File: config.mk
export PLATFORM = asap7
export DESIGN_NAME = srd_digitized
export DESIGN_NICKNAME = d
export VERILOG_FILES = /design/src/rtl/srd_digitized.sv
export SDC_FILE = /design/constraint.sdc
export NUM_CORES = 1
export LEC_CHECK = 0
export BUFFER_PORTS_ARGS = -buffer_cell BUFx2_ASAP7_75t_R
export CORE_ASPECT_RATIO = 0.7
export CORE_MARGIN = 1
export CORE_UTILIZATION = 60
export CORNER = TC
export CTS_CLUSTER_DIAMETER = 20
export CTS_CLUSTER_SIZE = 14
export DETAILED_ROUTE_END_ITERATION = 8
export PLACE_DENSITY = 0.95
export SLEW_MARGIN = 20
export SYNTH_ARGS = -nofsm -noshare
export SYNTH_HDL_FRONTEND = slang
export SYNTH_SLANG_ARGS = --single-unit
File: constraint.sdc
# times in ps, capacitances in fF
create_clock -name clk -period 1020 [get_ports clk]
set_clock_uncertainty 15 [all_clocks]
set_input_delay 306 -clock clk [delete_from_list [all_inputs] [get_ports clk]]
set_output_delay 306 -clock clk [all_outputs]
set_load 0.5 [all_outputs]
File: src/rtl/srd_digitized.sv
// Digit-serial restoring divider: resolves SIZEOF_DIGITS quotient bits per clock
// and returns quotient/remainder with a start/done handshake and divide-by-zero flag.

module srd_step #(
  parameter int SIZEA = 64,
  parameter int SIZEB = 32
) (
  input  logic [SIZEB:0]   p,
  input  logic [SIZEA-1:0] a,
  input  logic [SIZEB-1:0] b,
  output logic [SIZEB:0]   p_n,
  output logic [SIZEA-1:0] a_n
);
  logic [SIZEB:0] ps;
  logic           ge;

  // The guard bit in p keeps the shifted partial remainder from overflowing the compare.
  always_comb begin
    ps  = {p[SIZEB-1:0], a[SIZEA-1]};
    ge  = (ps >= {1'b0, b});
    p_n = ge ? (ps - {1'b0, b}) : ps;
    a_n = {a[SIZEA-2:0], ge};
  end
endmodule

module srd_digitized #(
  parameter int SIZEA         = 64,
  parameter int SIZEB         = 32,
  parameter int SIZEOF_DIGITS = 1,
  parameter int DIGITS        = SIZEA / SIZEOF_DIGITS
) (
  input  logic             clk,
  input  logic             rst,
  input  logic [SIZEA-1:0] a,
  input  logic [SIZEB-1:0] b,
  input  logic             start,
  output logic             busy,
  output logic             done,
  output logic             dbz,
  output logic [SIZEA-1:0] q,
  output logic [SIZEB-1:0] r
);
  localparam int             CW   = $clog2(DIGITS + 1);
  localparam logic [CW-1:0]  LAST = CW'(DIGITS - 1);

  typedef enum logic [1:0] {ST_IDLE, ST_RUN, ST_FIN} state_t;

  state_t           state, state_d;
  logic [SIZEA-1:0] a_r, a_d;
  logic [SIZEB-1:0] b_r, b_d;
  logic [SIZEB:0]   p_r, p_d;
  logic [CW-1:0]    cnt, cnt_d;
  logic             dz, dz_d;
  logic [SIZEA-1:0] q_d;
  logic [SIZEB-1:0] r_d;
  logic             busy_d, done_d, dbz_d;

  logic [SIZEOF_DIGITS:0][SIZEB:0]   pc;
  logic [SIZEOF_DIGITS:0][SIZEA-1:0] ac;

  assign pc[0] = p_r;
  assign ac[0] = a_r;

  for (genvar g = 0; g < SIZEOF_DIGITS; g++) begin : g_step
    srd_step #(.SIZEA(SIZEA), .SIZEB(SIZEB)) u_step (
      .p  (pc[g]),
      .a  (ac[g]),
      .b  (b_r),
      .p_n(pc[g+1]),
      .a_n(ac[g+1])
    );
  end

  always_comb begin
    state_d = state;
    a_d     = a_r;
    b_d     = b_r;
    p_d     = p_r;
    cnt_d   = cnt;
    dz_d    = dz;
    q_d     = q;
    r_d     = r;
    busy_d  = busy;
    done_d  = 1'b0;
    dbz_d   = dbz;
    case (state)
      ST_IDLE: if (start) begin
        a_d     = a;
        b_d     = b;
        p_d     = '0;
        cnt_d   = '0;
        busy_d  = 1'b1;
        dbz_d   = 1'b0;
        dz_d    = (b == '0);
        state_d = (b == '0) ? ST_FIN : ST_RUN;
      end
      ST_RUN: begin
        a_d   = ac[SIZEOF_DIGITS];
        p_d   = pc[SIZEOF_DIGITS];
        cnt_d = cnt + CW'(1);
        if (cnt == LAST) state_d = ST_FIN;
      end
      ST_FIN: begin
        done_d  = 1'b1;
        busy_d  = 1'b0;
        state_d = ST_IDLE;
        // On divide-by-zero A still holds the raw dividend captured at accept.
        if (dz) begin
          q_d   = '1;
          r_d   = a_r[SIZEB-1:0];
          dbz_d = 1'b1;
        end else begin
          q_d = a_r;
          r_d = p_r[SIZEB-1:0];
        end
      end
      default: state_d = ST_IDLE;
    endcase
  end

  always_ff @(posedge clk or negedge rst) begin
    if (!rst) begin
      state <= ST_IDLE;
      a_r   <= '0;
      b_r   <= '0;
      p_r   <= '0;
      cnt   <= '0;
      dz    <= 1'b0;
      q     <= '0;
      r     <= '0;
      busy  <= 1'b0;
      done  <= 1'b0;
      dbz   <= 1'b0;
    end else begin
      state <= state_d;
      a_r   <= a_d;
      b_r   <= b_d;
      p_r   <= p_d;
      cnt   <= cnt_d;
      dz    <= dz_d;
      q     <= q_d;
      r     <= r_d;
      busy  <= busy_d;
      done  <= done_d;
      dbz   <= dbz_d;
    end
  end
endmodule

# Word level (Yosys, flattened, before mapping)
# Cells that the tools add are included.
# classes
add_sub_neg,2
n_lt_le_gt_ge,1
eq_ne,6
n_mux,19
reduce_logical,9
# ops
cell,n
two-way mux 64 bit,2
one-hot mux 64 bit (2 select lines),1
two-way mux 32 bit,3
one-hot mux 32 bit (2 select lines),1
>= comparator 33 x 32 -> 1 bit,1
logical NOT 32 bit,1
subtractor 32 bit,1
one-hot mux 7 bit (2 select lines),1
AND reduction 2 bit,4
"adder 7 x 1 -> 7 bit, second input constant",1
"== test 7 x 6 -> 1 bit, second input constant",1
two-way mux 7 bit,1
two-way mux 2 bit,3
"inequality test 2 bit, second input constant",3
two-way mux 1 bit,4
one-hot mux 1 bit (2 select lines),2
one-hot mux 2 bit (2 select lines),1
nonzero test 2 bit,2
AND reduction 3 bit,1
"== test 2 x 1 -> 1 bit, second input constant",1
"== test 2 bit, second input constant",1
logical NOT 2 bit,1
# totals
reg_bits,237
in_bits,99
word_cells,48

# Longest topological paths before layout
# Gate-level depths: netlist of the first run.
# depth
ltp_word,4
depth_mapped,13

# Modules after synthesis
# A second synthesis of the first run with hierarchy kept.
# hier_totals
hier_cells,1696
area_unflattened_um2,220.041
# by_module_without_submodules
module,n_inst,cells_each,area_each_um2,seq_area_each_um2
srd_digitized,1,1193,167.612,90.221
srd_step,1,503,52.430,0.000

# Worst setup path after synthesis of the first run
# No wires, ideal clock.
# synth_path
path_type,input to register
start,in b[4]
end,reg dz
arrival_time_ps,462.5
required_ps,981.1
path_slack_ps,518.6
path_stages,5
path_buffers,0
cell_sequence,OR4x1 > OR5x1 > OR4x1 > AND2x2 > AOI21x1
# synth_between
elab_chain_len,1
# synth_lines
item,line_no,rtl
start: declaration,35,"input logic [SIZEB-1:0] b,"
logical NOT 32 bit,94,dz_d = (b == '0);
end signal: assignment,140,dz <= dz_d;
end: declaration,53,"logic dz, dz_d;"
# Every way passes these cells.
# A chain may end at the register's enable or synchronous reset.

# Worst setup path in the final report of the first run
# layout_path
start,reg b_r[25]
end,reg p_r[30]
# layout_between
elab_chain_len,3
# layout_lines
item,line_no,rtl
start: declaration,50,"logic [SIZEB-1:0] b_r, b_d;"
start signal: assignment,125,b_r <= '0;
start signal: assignment,137,b_r <= b_d;
subtractor 32 bit / >= comparator 33 x 32 -> 1 bit (equally long branches),"21, 20",
two-way mux 32 bit (*),21,"p_n = ge ? (ps - {1'b0, b}) : ps;"
one-hot mux 32 bit (2 select lines) (*),86,case (state)
end signal: assignment,138,p_r <= p_d;
end: declaration,51,"logic [SIZEB:0] p_r, p_d;"
# Mark *: on every way between the ends. The rest lies on a longest branch, timed or not.

==> impl_metrics.ini, run 1 <==
[critical_path]
timing.setup.critical_path_class = reg -> reg
regToRegStartpoint = b_r[25]
worst-path-max-fanout = 43
cp-start-kind = flip-flop
critPathCaptureType = flip-flop
cp.arrival_ps = 614
req_time_crit_path_ps = 1065
reg2regPathDepth = 9
r2r_slack_ps = 451
regToRegEndpoint = p_r[30]

[pwr]
intPower_uw = 1113
power.share.sequential_pct = 31.7
power_density_mw_per_mm2 = 8191
ir_worst_vdd_v = 0.004475
power_frac_comb_pct = 56.2
p_leak_uw = 0.1576
clock_power_share_pct = 12.1
sw_frac_of_total_pct = 41.11
total_switching_power_uw = 777.3

[floorplanning]
dieWidth_um = 23.90
count_of_standard_cell_rows = 56
initial_utilization_pct = 60.92
core_region_area_um2 = 330.7
io_pins = 198
fp.dieArea_um2 = 414.2
die_y_extent_um = 17.33

[clock_network]
clock_path_buffers = 3
cts_tree = built
post_cts_resize_count = 0
cts.clk_slew.worst_paths_ps = 14
htree_num_levels = 1
number_of_buffers_created_by_cts = 20
ctsHoldBuffers = 0
clockRootBuffer = BUFx8_ASAP7_75t_R
clock_latency_ps = 88
numClockSinks = 237
post_cts.repair.setup_buffers = 0

[route]
dr.pass1.iters = 6
drc_errors = 0
drt_iter0_drc = 489
routedWlPerCell_um = 2.471
vias_per_cell = 8.129
via_count = 15323
routed_wirelength_um = 4658
postRouteAntennaNets = 0

[sta]
setup_viol = 0
worst_pin_slew_ps = 252.7
min_period_over_period_pct = 55.78
finalCriticalPeriod_ps = 568.9
report.final.hold_viol_count = 0
whs_ps = 42.36
grt_setup_unrepaired = false
sum_of_negative_setup_slack_ps = 0
max_freq_mhz = 1758
final-max-slew-violation-count = 0
worst_slew_margin_rel_pct = 21.04

[layout]
nFillCells = 1461
antenna_cells_inserted = 0
nets = 1873
fin_cells = 1885
drive_gt1_share_pct = 30.01
finalInstanceArea_um2 = 230.8
utilization_after_layout_pct = 69.81
areaGrowthSynthToFinish_pct = 14.60

[synthesis]
ys_warn_count = 1
netlist-cell-type-count = 43
yosys_most_used_dff = DFFASRHQNx1_ASAP7_75t_R
syn-instance-count = 1403
synth_area_per_cell_um2 = 0.1436
synth-seq-area-share_pct = 44.60
ys_seq_elements = 237
postSynth.asyncResetShare_pct = 100.0
syn_area_um2 = 201.4

[place]
place_congestion = 0.6386
port-buffer-count = 197
dp.final_hpwl_um = 3303
placement.cell_area_um2 = 223.0
place.detailed.instances = 1859

[hold_path]
min-delay-start = q[51]
hold_depth = 1
min_path_type = reg -> reg
timing.hold.worst_endpoint = q[51]

[global_route]
largest_net_degree_at_the_start_of_global_routing = 184
grt_use_m3_pct = 25.56
global_routing_m2_resource_utilization_pct = 32.44
first_pass_grt_wire_length_um = 7131
grt.busiest_layer = M2
grt_pass1_vias = 13480
grtUsageTotal_pct = 13.25
overflow = 0
grt_use_m4_pct = 4.935

[flow_run]
timing.max_cap.violations = 0

[outcome]
outcome = finished clean
-- area by class of cell --
cell class | count | area [um2] | share of cell area (%)
Multi-Input combinational cell | 908 | 97.02 | 42.03
Clock buffer | 22 | 6.371 | 2.760
Tie cell | 237 | 10.37 | 4.491
Inverter | 159 | 7.013 | 3.038
Tap cell | 112 | 3.266 | 1.415
Timing Repair Buffer | 210 | 16.97 | 7.352
Sequential cell | 237 | 89.84 | 38.92
-- worst max path at each step --
stage / from / slack, ps / to
after detailed placement: start / 421 / dbz
after global placement: start / 429 / dbz
after floorplan: b[4] / 519 / dz
after global routing: b_r[25] / 444 / p_r[30]
after CTS: b_r[25] / 460 / p_r[30]
final: b_r[25] / 451 / p_r[30]
-- cell usage after synthesis (all sizes together), types with 10 or more instances --
cell type / n / area [um2]
NAND2: 115 / 10.06
OR4: 10 / 1.021
AOI21: 132 / 15.40
OR3: 27 / 2.362
AO221: 13 / 1.895
OA21: 22 / 2.245
AND3: 83 / 7.261
OAI21: 20 / 2.333
NOR2: 22 / 1.983
AND2: 71 / 6.211
MAJ: 16 / 2.100
INV: 159 / 6.969
OA211: 110 / 12.83
XNOR2: 57 / 9.229
AO21: 116 / 10.16
BUF: 98 / 7.567
AO32: 36 / 4.199
AO22: 11 / 1.458
DFFASRHQN: 237 / 89.84
OR2: 14 / 1.225
-- metrics by stage --
stage / total power [uW] / worst slack, ps
after floorplan: 1497 / 518.6
after global placement: 1618 / 428.7
after detailed placement: 1644 / 421.1
after CTS: 1872 / 460.4
after global routing: 1948 / 444.4
final: 1891 / 451.1
-- sequential cells by signal (all words and copies together) (netlist names) --
name	cells
a_r	64
b_r	32
dbz	1
busy	1
r	32
done	1
p_r	32
state	2
q	64
dz	1
cnt	7
-- layer usage --
metal  routed length (um)  vias to the layer above
M7                      5                        -
M6                      2                        2
M5                    149                        6
M4                    881                      164
M3                   2203                     1573
M2                   1417                     8252
M1                      -                     5326
-- power by group through the flow --
stage          combinational (uW)  sequential [uW]  clock, uW
2_1_floorplan                 934              563          0
3_3_place_gp                 1020              597          0
3_5_place_dp                 1040              601          0
4_1_cts                      1050              597        229
5_1_grt                      1100              607        238
6_report                     1060              599        229
-- cell families (layout without fill, tap and decap cells) --
kind of cell,Yosys count,count (layout),synth area share (%)
simple gates,358,358,15.96
buf+inv,257,391,7.216
compound gates,471,471,26.08
flops,237,237,44.60
xor+xnor,62,62,4.980
fa+ha+maj,17,17,1.144
other cells,1,237,0.02171
-- layout by cell type, fill, tap and decap left out, types with 13 or more instances in the layout --
cell / netlist / layout
MAJx2_ASAP7_75t_R: 16 / 16
OA21x2_ASAP7_75t_R: 22 / 22
INVx1_ASAP7_75t_R: 158 / 156
OAI21x1_ASAP7_75t_R: 20 / 20
OR3x1_ASAP7_75t_R: 27 / 27
DFFASRHQNx1_ASAP7_75t_R: 237 / 237
OR2x2_ASAP7_75t_R: 14 / 14
OA211x2_ASAP7_75t_R: 110 / 110
AND3x1_ASAP7_75t_R: 83 / 83
AO221x1_ASAP7_75t_R: 13 / 13
TIEHIx1_ASAP7_75t_R: 1 / 237
BUFx2_ASAP7_75t_R: 85 / 197
AO32x1_ASAP7_75t_R: 36 / 36
XNOR2x2_ASAP7_75t_R: 51 / 51
AO21x1_ASAP7_75t_R: 115 / 115
AOI21x1_ASAP7_75t_R: 132 / 132
BUFx16f_ASAP7_75t_R: 0 / 20
NAND2x1_ASAP7_75t_R: 115 / 115
AND2x2_ASAP7_75t_R: 71 / 71
NOR2x1_ASAP7_75t_R: 21 / 21
-- critical path, cell delays in order (launching register included) --
cell and delay [ps]:
DFFASRHQNx1_ASAP7_75t_R 89, XNOR2x2_ASAP7_75t_R 45, AND2x2_ASAP7_75t_R 29, AND5x1_ASAP7_75t_R 41, AND5x1_ASAP7_75t_R 42, AO21x1_ASAP7_75t_R 21
AO21x1_ASAP7_75t_R 57, NOR2x2_ASAP7_75t_R 101, OR5x1_ASAP7_75t_R 72, NAND3x1_ASAP7_75t_R 20
(Power assumes the default switching activity.)
==> run 2, diff against run 1 <==
- CORE_UTILIZATION: 60 -> 53
- PLACE_DENSITY: 0.95 -> 0.89
- clock period: 1020 -> 490 ps (I/O delays scaled with it)
==> run 2 against run 1 <==
  * Core utilization is 8.0 points lower
  * Largest power group unchanged
  * Via count is 1.0% higher
  * Cell count is 1.8% higher
  * Die area is 12% higher
  * Highest routed layer is now M5
==> impl_metrics.ini, run 2 (synthesis gave the netlist of run 1 again) <==
[global_route]
first_pass_grt_wire_length_um = 7398
grtUsageTotal_pct = 12.23
grt_pass1_vias = 13767
overflow = 0
largest_net_degree_at_the_start_of_global_routing = 111

[critical_path]
worstPathCellList = INVx1 -> OA211x2 -> AOI221x1 -> AO21x1 -> AO22x2 -> AO21x1 -> OA21x2 -> NOR2x2 -> BUFx3 -> OR3x1 -> AO32x1
timing.critical_path.mode_cell = AO21x1_ASAP7_75t_R
critPathCaptureType = flip-flop
critical_path.top_delay_family = compound AO/OA/AOI/OAI gates
worst-path-max-fanout = 15
timing.setup.critical_path_class = reg -> reg
cp.buffers_inverters = 2
crit_path_top_delay_cell = DFFASRHQNx1_ASAP7_75t_R
req_time_crit_path_ps = 539
r2r_slack_ps = 16
cp.arrival_ps = 523
regToRegEndpoint = p_r[13]
cp-start-kind = flip-flop
crit_path_max_incr_delay_ps = 69
reg2regPathDepth = 11
regToRegStartpoint = b_r[2]

[sta]
max_freq_mhz = 2111
report.final.hold_viol_count = 0
sum_of_negative_setup_slack_ps = 0
finalCriticalPeriod_ps = 473.8
worst_slew_margin_rel_pct = 14.05
grt_setup_unrepaired = false
min_period_over_period_pct = 96.69
setup_viol = 0
worst_pin_slew_ps = 275.1
whs_ps = 39.16
final-max-slew-violation-count = 0

[clock_network]
clock_path_buffers = 3
clockRootBuffer = BUFx8_ASAP7_75t_R
htree_num_levels = 1
post_cts_resize_count = 0
clock_latency_ps = 88
cts_tree = built
post_cts.repair.setup_buffers = 0
cts.clk_slew.worst_paths_ps = 13
ctsHoldBuffers = 0
numClockSinks = 237
number_of_buffers_created_by_cts = 20

[route]
routed_wirelength_um = 4839
drt_iter0_drc = 468
postRouteAntennaNets = 0
dr.pass1.iters = 4
via_count = 15481
vias_per_cell = 8.071
drc_errors = 0
routedWlPerCell_um = 2.523

[outcome]
outcome = finished clean

[place]
dp.final_hpwl_um = 3536
place.detailed.instances = 1895
place_congestion = 0.6163
port-buffer-count = 197

[floorplanning]
dieWidth_um = 25.30
count_of_standard_cell_rows = 60
io_pins = 198
initial_utilization_pct = 53.43
core_region_area_um2 = 377.0
die_y_extent_um = 18.31
fp.dieArea_um2 = 463.3

[pwr]
power_density_mw_per_mm2 = 17170
p_leak_uw = 0.1600
ir_worst_vdd_v = 0.007104

[flow_run]
timing.max_cap.violations = 0

[layout]
drive_gt1_share_pct = 30.98
nets = 1898
areaGrowthSynthToFinish_pct = 15.66
top_regs = a_r (64), q (64)
antenna_cells_inserted = 0
most-common-layout-cells = 237 x DFFASRHQNx1_ASAP7_75t_R, 237 x TIEHIx1_ASAP7_75t_R, 197 x BUFx2_ASAP7_75t_R
fin_cells = 1918
nFillCells = 1762

[hold_path]
min_path_type = in -> async
==> run 2: worst max path at each step <==
stage                        from       to  slack, ps  depth (start not counted)
after global placement     b_r[0]  p_r[30]         34                         13
after CTS                  b_r[0]  p_r[30]         25                         13
after global routing       b_r[0]  p_r[30]          8                         13
after detailed placement   b_r[0]  p_r[30]         26                         13
after floorplan           a_r[63]  p_r[30]         52                         12
final                      b_r[2]  p_r[13]         16                         11
==> run 2: worst reg2reg max path, stage by stage, from the launching register on <==
cell and delay (ps):
DFFASRHQNx1_ASAP7_75t_R 69, INVx1_ASAP7_75t_R 33, OA211x2_ASAP7_75t_R 35, AOI221x1_ASAP7_75t_R 24
AO21x1_ASAP7_75t_R 41, AO22x2_ASAP7_75t_R 41, AO21x1_ASAP7_75t_R 30, OA21x2_ASAP7_75t_R 30
NOR2x2_ASAP7_75t_R 41, BUFx3_ASAP7_75t_R 47, OR3x1_ASAP7_75t_R 22, AO32x1_ASAP7_75t_R 24
==> run 2: metal layers <==
metal,track usage [%],share of wire (%),up-vias,wire [um]
M1,-,-,5376,-
M2,30.31,33,8448,1575
M3,23.16,47,1481,2253
M4,4.765,18,176,851
M5,2.354,3.3,0,158
M6,0,0,0,0
M7,0,0,-,0
==> run 2: area by class of cell <==
class	instances	area [um2]	area share (%)
repair buffers	235	18.87	8.098
clock buffers	22	6.371	2.735
well taps	120	3.499	1.502
multi-input cells	908	97.02	41.64
tie cells	237	10.37	4.450
flip-flops and latches	237	89.84	38.56
inverters	159	7.013	3.010
==> run 2: report_power, final <==
part	total [uW]	internal, uW	switching, uW	leakage, uW
clock network	480	273	207	0.00999
logic	2290	1130	1160	0.108
registers	1230	947	279	0.0425
total	4000	2350	1650	0.160
==> run 2: per-stage QoR <==
step	setup WS (ps)	utilization (%)	total power (uW)	area [um2]
after floorplan	52.07	-	3116	211.8
after global placement	33.63	59.98	3444	226.2
after detailed placement	25.65	59.98	3487	226.2
after CTS	25.48	61.67	3967	232.5
after global routing	7.880	61.79	4121	233.0
final	16.24	61.79	4000	233.0
==> run 3, diff against run 2 <==
- CAP_MARGIN: unset -> 20
- clock period: 490 -> 416 ps (I/O delays scaled with it)
==> run 3 against run 2 <==
  * The flow now finishes with violations (negative setup slack)
  * Global-route usage increased by 0.29 points
  * Maximum frequency increased by 9.9%
  * Register-to-register slack got worse by 31 ps
  * First-iteration DRC count increased by 18%
  * Cell count increased by 6.0%
  * Critical path type unchanged
  * Largest cell class unchanged
  * Largest power group unchanged
==> impl_metrics.ini, run 3 (synthesis gave the netlist of run 1 again) <==
[route]
vias_per_cell = 7.932
postRouteAntennaNets = 0
routed_wirelength_um = 4995
drc_errors = 0
drt_iter0_drc = 553
routedWlPerCell_um = 2.457
dr.pass1.iters = 4
via_count = 16125

[outcome]
failed_checks = negative setup slack
outcome = finished with violations

[place]
place_congestion = 0.6099
dp.final_hpwl_um = 3643
port-buffer-count = 197
placement.cell_area_um2 = 234.5
setup_slack_at_placement_ps = -16.85

[critical_path]
worstPathCellList = OA211x2 -> OR3x1 -> OA22x2 -> AO21x2 -> AND2x2 -> OA21x2 -> BUFx6f -> NOR2x2 -> BUFx6f -> AO21x1 -> AO32x1
critPathCaptureType = flip-flop
timing.critical_path.mode_cell = BUFx6f_ASAP7_75t_R
cp-start-kind = flip-flop
req_time_crit_path_ps = 465
cp.arrival_ps = 481
worst-path-max-fanout = 6
timing.setup.critical_path_class = reg -> reg
crit_path_max_incr_delay_ps = 81
crit_path_top_delay_cell = DFFASRHQNx1_ASAP7_75t_R

[layout]
drive_gt1_share_pct = 35.23
antenna_cells_inserted = 0
top_regs = a_r (64), q (64)
areaGrowthSynthToFinish_pct = 21.06
finalInstanceArea_um2 = 243.9
nets = 2013
most-common-layout-cells = 237 x DFFASRHQNx1_ASAP7_75t_R, 237 x TIEHIx1_ASAP7_75t_R, 197 x BUFx2_ASAP7_75t_R

[clock_network]
htree_num_levels = 1
clock_latency_ps = 89
clockRootBuffer = BUFx8_ASAP7_75t_R
number_of_buffers_created_by_cts = 20
cts.clk_slew.worst_paths_ps = 13
numClockSinks = 237
clock_path_buffers = 3
ctsHoldBuffers = 0
cts_tree = built

[floorplanning]
dieWidth_um = 25.30
die_y_extent_um = 18.31
count_of_standard_cell_rows = 60
io_pins = 198
initial_utilization_pct = 53.43
core_region_area_um2 = 377.0
fp.dieArea_um2 = 463.3

[sta]
final.setup.worst_slack_ps = -15.24
grt_setup_unrepaired = true
final-max-slew-violation-count = 0
report.final.hold_viol_count = 0
finalCriticalPeriod_ps = 431.2
min_period_over_period_pct = 103.7
worst_pin_slew_ps = 210.7
whs_ps = 16.51
sum_of_negative_setup_slack_ps = -247.0
setup_viol = 30
worst_slew_margin_rel_pct = 34.15
max_freq_mhz = 2319

[global_route]
grtUsageTotal_pct = 12.52
grt_pass1_vias = 14251
overflow = 0
largest_net_degree_at_the_start_of_global_routing = 98
first_pass_grt_wire_length_um = 7604

[pwr]
power_density_mw_per_mm2 = 20650
final_total_pwr_uw = 5036
p_leak_uw = 0.1752
ir_worst_vdd_v = 0.007743

[flow_run]
timing.max_cap.violations = 0

[hold_path]
min_path_type = in -> async
==> run 3: timing repair <==
action | 4_1_cts | 5_1_grt
gates resized for setup | 5 | 16
setup buffers | 11 | 13
pin swaps | 12 | 36
cloned | 0 | 4
endpoints found under the setup margin | 30 | 30
==> run 3: through the flow <==
stage / std cells / util, %
after floorplan: 1639 / -
after global placement: 1985 / 62.20
after detailed placement: 1985 / 62.20
after CTS: 2018 / 64.19
after global routing: 2033 / 64.68
final: 2033 / 64.68
==> run 3: power breakdown <==
| part | internal (uW) | total, uW | switching (uW) |
|---|---|---|---|
| sequential | 1120 | 1400 | 287 |
| clock | 322 | 568 | 246 |
| combinational | 1580 | 3070 | 1490 |
==> run 3: layout make-up <==
type	count	area (um2)
clock buffer	22	6.371
fill	1718	133.2
inverter	159	7.013
multi-input combinational	909	97.34
sequential	237	89.84
tap	120	3.499
tie	237	10.37
timing repair buffer	349	29.42
==> run 3: worst paths after layout <==
path / slack [ps] / from / end / cells after the start
hold / removal: 17 / rst / b_r[1] / 1
setup reg to reg: -15 / b_r[14] / p_r[1] / 11
max in group asynchronous: 194 / rst / r[11] / 2
min in group clk: 42 / cnt[6] / cnt[6] / 1
hold reg to reg: 42 / cnt[6] / cnt[6] / 1
setup / recovery: -15 / b_r[14] / p_r[1] / 11
==> run 3: layer usage <==
| metal | part of all wire [%] | wire length (um) | global-route usage, % |
|---|---|---|---|
| M7 | 0 | 0 | 0 |
| M3 | 46 | 2308 | 23.60 |
| M4 | 19 | 930 | 4.590 |
| M2 | 32 | 1599 | 31.35 |
| M6 | 0 | 0 | 0 |
| M5 | 3.1 | 157 | 2.484 |
==> run 3: worst max-delay path: cells and delay by family, from the launching register on <==
family          cells  cell delay (ps)
compound gates      6              189
flops               1               81
simple gates        3               68
buf+inv             2               51
